--- src/rtl/gd_iter_engine.sv ---
// Fixed-point gradient-descent iteration engine: requests a gradient for x, applies x -= lr*grad
// with saturation, and hands (x_next, x) to an external convergence checker until it converges or hits MAX_ITER.
module gd_iter_engine #(
  parameter logic [15:0] MAX_ITER = 16'd1024,
  parameter int unsigned LR_FRAC  = 8
) (
  input  logic        clk,
  input  logic        rst,
  input  logic        start,
  input  logic [31:0] x0,
  input  logic [31:0] lr,
  output logic        grad_req_valid,
  input  logic        grad_req_ready,
  output logic [31:0] grad_x,
  input  logic        grad_rsp_valid,
  input  logic [31:0] grad_rsp_data,
  output logic        pair_valid,
  input  logic        pair_ready,
  output logic [31:0] pair_a,
  output logic [31:0] pair_b,
  input  logic        converged,
  output logic        busy,
  output logic        done,
  output logic [31:0] x_final,
  output logic [15:0] iter_count,
  output logic [1:0]  status
);

  typedef enum logic [2:0] {
    S_IDLE, S_REQ, S_WAIT_RSP, S_UPDATE, S_EMIT, S_DONE
  } state_t;

  state_t      state_q, state_d;
  logic [31:0] x_q, x_d;
  logic [31:0] lr_q, lr_d;
  logic [31:0] grad_q, grad_d;
  logic [31:0] xn_q, xn_d;
  logic [31:0] xf_q, xf_d;
  logic [15:0] iter_q, iter_d;
  logic [1:0]  status_q, status_d;
  logic        done_q, done_d;

  logic signed [63:0] prod, step_wide;
  logic        [31:0] step_sat;
  logic signed [32:0] diff;
  logic        [31:0] x_next;
  logic        [15:0] iter_inc;

  // Update datapath: widen to 64 bits, rescale, then clamp twice (step, then x - step).
  always_comb begin
    prod      = $signed({{32{grad_q[31]}}, grad_q}) * $signed({{32{lr_q[31]}}, lr_q});
    step_wide = prod >>> LR_FRAC;
    if (step_wide > 64'sh0000_0000_7FFF_FFFF)
      step_sat = 32'h7FFF_FFFF;
    else if (step_wide < 64'shFFFF_FFFF_8000_0000)
      step_sat = 32'h8000_0000;
    else
      step_sat = step_wide[31:0];
    diff = $signed({x_q[31], x_q}) - $signed({step_sat[31], step_sat});
    if (diff[32] != diff[31])
      x_next = diff[32] ? 32'h8000_0000 : 32'h7FFF_FFFF;
    else
      x_next = diff[31:0];
  end

  assign iter_inc = iter_q + 16'd1;

  always_comb begin
    state_d  = state_q;
    x_d      = x_q;
    lr_d     = lr_q;
    grad_d   = grad_q;
    xn_d     = xn_q;
    xf_d     = xf_q;
    iter_d   = iter_q;
    status_d = status_q;
    done_d   = 1'b0;
    unique case (state_q)
      S_IDLE, S_DONE: begin
        if (start) begin
          x_d      = x0;
          lr_d     = lr;
          iter_d   = '0;
          status_d = 2'b00;
          state_d  = S_REQ;
        end
      end
      S_REQ: begin
        if (grad_req_ready) state_d = S_WAIT_RSP;
      end
      S_WAIT_RSP: begin
        if (grad_rsp_valid) begin
          grad_d  = grad_rsp_data;
          state_d = S_UPDATE;
        end
      end
      S_UPDATE: begin
        xn_d    = x_next;
        state_d = S_EMIT;
      end
      S_EMIT: begin
        if (pair_ready) begin
          iter_d = iter_inc;
          x_d    = xn_q;
          xf_d   = xn_q;
          // Convergence wins over the iteration limit on the same handshake.
          if (converged) begin
            status_d = 2'b01;
            state_d  = S_DONE;
            done_d   = 1'b1;
          end else if (iter_inc == MAX_ITER) begin
            status_d = 2'b10;
            state_d  = S_DONE;
            done_d   = 1'b1;
          end else begin
            state_d  = S_REQ;
          end
        end
      end
      default: state_d = S_IDLE;
    endcase
  end

  always_ff @(posedge clk or posedge rst) begin
    if (rst) begin
      state_q  <= S_IDLE;
      x_q      <= '0;
      lr_q     <= '0;
      grad_q   <= '0;
      xn_q     <= '0;
      xf_q     <= '0;
      iter_q   <= '0;
      status_q <= '0;
      done_q   <= 1'b0;
    end else begin
      state_q  <= state_d;
      x_q      <= x_d;
      lr_q     <= lr_d;
      grad_q   <= grad_d;
      xn_q     <= xn_d;
      xf_q     <= xf_d;
      iter_q   <= iter_d;
      status_q <= status_d;
      done_q   <= done_d;
    end
  end

  assign grad_req_valid = (state_q == S_REQ);
  assign pair_valid     = (state_q == S_EMIT);
  assign busy           = (state_q != S_IDLE) && (state_q != S_DONE);
  assign done           = done_q;
  assign grad_x         = x_q;
  assign pair_a         = xn_q;
  assign pair_b         = x_q;
  assign x_final        = xf_q;
  assign iter_count     = iter_q;
  assign status         = status_q;

endmodule

--- config.mk ---
export PLATFORM = asap7
export DESIGN_NAME = gd_iter_engine
export DESIGN_NICKNAME = d
export VERILOG_FILES = /design/src/rtl/gd_iter_engine.sv
export SDC_FILE = /design/constraint.sdc
export NUM_CORES = 2
export LEC_CHECK = 0
export BUFFER_PORTS_ARGS = -buffer_cell BUFx2_ASAP7_75t_R
export CAP_MARGIN = 25
export CORE_UTILIZATION = 58
export CORNER = TC
export DETAILED_ROUTE_END_ITERATION = 10
export GPL_TIMING_DRIVEN = 0
export PLACE_DENSITY = 0.81
export SLEW_MARGIN = 40
export SYNTH_ARGS = -nofsm -noshare
export SYNTH_HDL_FRONTEND = slang
export SYNTH_SLANG_ARGS = --single-unit
--- constraint.sdc ---
# times in ps, capacitances in fF
create_clock -name clk -period 1520 [get_ports clk]
set_input_delay 228 -clock clk [delete_from_list [all_inputs] [get_ports clk]]
set_output_delay 228 -clock clk [all_outputs]
set_load 5 [all_outputs]
Yosys cells after proc, flatten, opt, wreduce, memory -nomap -nowiden:

Index checks and enable logic that the tools add are counted.

* add/sub/neg operators: 2
* multiply operators: 1
* magnitude comparators: 2
* eq/ne operators: 13
* mux-type cells: 26
* reductions and logical operators: 11

Operators with widths (number)
* $mux W32: 6
* $mul A32 B32 Y64: 1
* $pmux W32 S2: 1
* $gt A56 B32 Y1 const B: 1
* $lt A56 B32 Y1 const B: 1
* $sub A32 B32 Y33: 1
* $mux W16: 2
* $pmux W16 S2: 1
* $mux W3: 6
* $add A16 B1 Y16 const B: 1
* $eq A16 B11 Y1 const B: 1
* $pmux W3 S5: 1
* $mux W2: 4
* $reduce_and A4 Y1: 2
* $eq A3 B2 Y1 const B: 2
* $eq A3 B3 Y1 const B: 2
* $reduce_and A2 Y1: 3
* $mux W1: 4
* $ne A2 B1 Y1 const B: 2
* $ne A2 B2 Y1 const B: 2
* $pmux W2 S2: 1
* $eq A3 B1 Y1 const B: 1
* $logic_not A3 Y1: 1
* $ne A3 B1 Y1 const B: 1
* other kinds (7): 7

* register bits: 182
* bits of input ports: 103
* output and inout port bits: 150
* word-level logic and storage cells: 64

Logic depth before layout (Yosys ltp):

* depth in word-level cells: 7
* mapped depth: 50
* mapped depth without buffers: 44

Least setup slack after synthesis:

No wires, ideal clock.

* path type: reg-to-reg
* start: reg grad_q[31]
* end: reg xn_q[0] (netlist: pair_a[0])
* library setup time: 18.9 ps
* data arrival time: 1629.3 ps
* required time: 1501.1 ps
* path slack: -128.1 ps
* stages on the path, launching flop included: 49
* path buffers: 8
* period minus slack after synthesis: 1648.1 ps
* cells stage by stage: DFFASRHQNx1 BUFx2 BUFx2 BUFx2 BUFx2 BUFx2 BUFx2 NOR2x1 FAx1 XNOR2x2 XNOR2x2 XNOR2x2 FAx1 INVx1 FAx1 INVx1 FAx1 INVx1 [... 13 more ...] XOR2x2 OR5x1 OR5x1 BUFx6f OAI21x1 OA21x2 FAx1 OA211x2 OA31x2 OA31x2 OA21x2 OAI21x1 AOI21x1 AOI22x1 AND2x2 BUFx2 MAJx2 OA21x2

* longest elaborated chain between the ends: 7
* elaborated cells between the ends (all ways): 9
* those cells by class: add/sub: 1; mul: 1; order compare: 2; eq/ne: 1; mux: 4

Ends and longest elaborated chain
* start, declared: RTL line 36 `logic [31:0] grad_q, grad_d;`
* start signal, assigned: RTL line 139 `grad_q <= grad_d;`
* $mul A32 B32 Y64 (*): RTL line 51 `prod = $signed({{32{grad_q[31]}}, grad_q}) * $signed({{32{lr_q[31]}}, lr_q});`
* $lt A56 B32 Y1: RTL line 55 `else if (step_wide < 64'shFFFF_FFFF_8000_0000)`
* $mux W32: RTL line 55
* $mux W32 (*): RTL line 53 `if (step_wide > 64'sh0000_0000_7FFF_FFFF)`
* $sub A32 B32 Y33 (*): RTL line 59 `diff = $signed({x_q[31], x_q}) - $signed({step_sat[31], step_sat});`
* $mux W32 / $ne A1 B1 Y1 (equally long branches): RTL line 61, 60
* $mux W32 (*): RTL line 60 `if (diff[32] != diff[31])`
* end signal, assigned: RTL line 140 `xn_q <= xn_d;`
* end, declared: RTL line 37 `logic [31:0] xn_q, xn_d;`

Mark *: on every way between the ends. The rest lies on a longest branch, timed or not.
A chain may end at the register's enable or synchronous reset.

Worst setup path after layout:

* start: reg lr_q[21]
* end: reg xn_q[15] (netlist: pair_a[15])

* longest elaborated chain between the ends: 7
* elaborated cells between the ends (all ways): 9
* those cells by class: add/sub: 1; mul: 1; order compare: 2; eq/ne: 1; mux: 4

Ends and longest elaborated chain
* start, declared: RTL line 35 `logic [31:0] lr_q, lr_d;`
* start signal, assigned: RTL line 138 `lr_q <= lr_d;`
* $mul A32 B32 Y64 (*): RTL line 51
* $lt A56 B32 Y1: RTL line 55
* $mux W32: RTL line 55
* $mux W32 (*): RTL line 53
* $sub A32 B32 Y33 (*): RTL line 59
* $mux W32 / $ne A1 B1 Y1 (equally long branches): RTL line 61, 60
* $mux W32 (*): RTL line 60

Marks and branches as above.

==> flow_metrics.env <==
export IMPL_layout_commonest_cell="INVx1"
export IMPL_slew_headroom_pct=41.4
export IMPL_synth_cells=6472
export IMPL_htree_levels=4
export IMPL_register_area_um2=69.0
export IMPL_arrival_ps=1762
export IMPL_cts_tree="built"
export IMPL_path_class="reg -> reg"
export IMPL_nFillCells=6040
export IMPL_finalMaxSlewViolations=0
export IMPL_fin_hold_ws_ps=55.6
export IMPL_yosys_warnings=1
export IMPL_holdPathStages=2
export IMPL_worstMarginPinSlew_ps=187
export IMPL_min_period_ps=1699
export IMPL_wl_mm=19.6
export IMPL_die_y_um=36.8
export IMPL_gp_congestion=0.705
export IMPL_avgSynthCellArea_um2=0.108
export IMPL_status="finished with violations"
export IMPL_wl_m2_mm=4.60
export IMPL_path_buf_inv=14
export IMPL_async_flop_share_pct=100
export IMPL_synthFlopType="DFFASRHQNx1"
export IMPL_dp_hpwl_mm=16.6
export IMPL_r2r_start="lr_q[21]"
export IMPL_drc=0
export IMPL_dieArea_um2=1350
export IMPL_holdCritStartpoint="pair_a[17]"
export IMPL_initial_core_util_pct=58.4
export IMPL_setup_viol=32
export IMPL_setup_tns_ps=-5361
export IMPL_cp_end_kind="flip-flop"
export IMPL_cp_required_ps=1583
export IMPL_cp_slowest_cell="FAx1"
export IMPL_die_w_um=36.8
export IMPL_clock_latency_ps=93
export IMPL_max_freq_mhz=589
export IMPL_fin_util_pct=63.5
export IMPL_final_nets=8162
export IMPL_grt_usage_pct=17.6
export IMPL_hp_class="reg -> reg"
export IMPL_rows=128
export IMPL_drive_above_1_share_pct=28.2
export IMPL_start_kind="flip-flop"
export IMPL_grt_max_degree=37
export IMPL_wl_m4_mm=4.03
export IMPL_drtAntennaViolNets=0
export IMPL_reg2reg_slack_ps=-179
export IMPL_ys_types=45
export IMPL_cts_buffer_depth=2
export IMPL_post_place_ws_ps=-307
export IMPL_area_growth_pct=8.70
export IMPL_critPathMaxStageDelay_ps=83
export IMPL_numPortBuffers=252
export IMPL_vias_per_cell=7.32
export IMPL_dr_total_vias=54100
export IMPL_finClkSkew_ps=18.1
export IMPL_multiInputGateArea_um2=518
export IMPL_mostFrequentLayoutCells="INVx1 (1980), FAx1 (1009), NOR2x1 (992), BUFx2 (565), XNOR2x2 (265)"
export IMPL_cts_made_buffers=17
export IMPL_root_buffer="BUFx8"
export IMPL_worst_slack_ps=-179
export IMPL_hold_viol=0
export IMPL_critPathMostFrequentCell="FAx1"
export IMPL_drt_initial_drc_count=1242
export IMPL_diodes=0
export IMPL_firstDrtPassIters=7
export IMPL_max_cap_violations=0
export IMPL_grt_pass1_wl_mm=29.1
export IMPL_r2r_end="pair_a[15]"
export IMPL_grt_pass1_vias=51400
export IMPL_critPathTopFamily="adder cells"
export IMPL_boundaryPins=253
export IMPL_critPathMaxFanout=10
export IMPL_ys_seq_elements=182
export IMPL_yosysSeqAreaShare_pct=9.85
export IMPL_rr_worst_depth=46
export IMPL_holdPathEnd="x_final[17]"
export IMPL_fin_crit_sh_pct=112
export IMPL_synthesis_area_um2=700
export IMPL_clk_pin_slew_ps=17
export IMPL_violations="negative setup slack"
export IMPL_dr_wl_m3_mm=9.70
export IMPL_rsz0062_at_grt="yes"
export IMPL_wire_per_inst_um=2.65
export IMPL_cts_sinks=182
export IMPL_core_um2=1200
export IMPL_grt_overflow_total=0
[Yosys cell counts (75+ instances only)]
library cell,n,area [um2]
OR2x2,216,18.9
AO21x1,127,11.1
OA21x2,190,19.4
XOR2x2,136,21.8
MAJx2,153,20.1
BUFx2,352,25.7
FAx1,1009,206
INVx1,1983,86.7
AND3x1,75,6.56
XNOR2x2,265,42.5
NOR2x1,993,86.9
OR3x1,100,8.75
DFFASRHQNx1,182,69.0
NAND2x1,186,16.3
AND2x2,153,13.4
[logic make-up (layout without fill, tap and decap cells)]
kind of cell	after synthesis	after routing	synth area share, %
AOI/OAI and AO/OA	576	576	9.56
xor gates and xnor gates	408	408	9.36
adders and majority gates	1162	1162	32.3
buffers and inverters	2349	2759	16.3
DFF	182	182	9.85
other	1	182	0.00624
and+or+nand+nor	1794	1794	22.7
[worst register-to-register path: cells and delay by family (launching register included)]
kind                     cells  stage delay [ps]
flip-flops                   1               74
adder cells (fa/ha/maj)      8              484
AND/OR/NAND/NOR              8              264
XOR/XNOR                     3              105
buffers and inverters       14              416
AO/OA/AOI/OAI               13              334
[per-stage QoR]
stage | area, um2 | cells
global route | 761 | 7384
finish | 761 | 7384
global placement | 737 | 7226
floorplan | 709 | 6653
CTS | 758 | 7355
detailed placement | 739 | 7239
[sequential cells by signal (all words and copies together), names as in the netlist]
name / cells
iter_count: 16
state_q: 3
done: 1
grad_x: 32
lr_q: 32
grad_q: 32
pair_a: 32
status: 2
x_final: 32
[cell type report]
cell class	count	area share, %
tie cells	182	1.05
well taps	321	1.23
flip-flops and latches	182	9.06
inverters	1983	11.4
multi-input cells	3940	68.0
clock buffers	18	0.720
clock inverters	14	0.483
repair buffers	378	4.13
plain buffers	366	3.91
[worst max path at each step]
| stage | cells past startpoint | to | startpoint | slack (ps) |
|---|---|---|---|---|
| 2_1_floorplan | 48 | pair_a[10] | grad_q[31] | 0.1 |
| 3_3_place_gp | 46 | pair_a[13] | grad_q[31] | -334 |
| 3_5_place_dp | 48 | pair_a[13] | grad_q[31] | -307 |
| 4_1_cts | 48 | pair_a[15] | grad_q[31] | -148 |
| 5_1_grt | 51 | pair_a[15] | grad_q[31] | -206 |
| 6_report | 46 | pair_a[15] | lr_q[21] | -179 |
[layer usage]
metal / vias up / part of all wire (%) / global-route usage (%)
M1: 17300 / - / -
M4: 797 / 21 / 8.42
M3: 5755 / 50 / 36.5
M6: 10 / 0.27 / 0.133
M7: - / 0.15 / 0.180
M5: 60 / 6.0 / 6.08
M2: 30100 / 23 / 35.2
[what timing repair did]
item,4_1_cts,5_1_grt
resized for setup,50,25
endpoints found under the setup margin,32,32
setup buffers,81,27
gates cloned,3,2
pin swaps,73,60
hold buffers,0,0
Power is left out: the tool's default activity adds up to more than one toggle a clock period on the data nets, which glitch-free logic cannot reach.
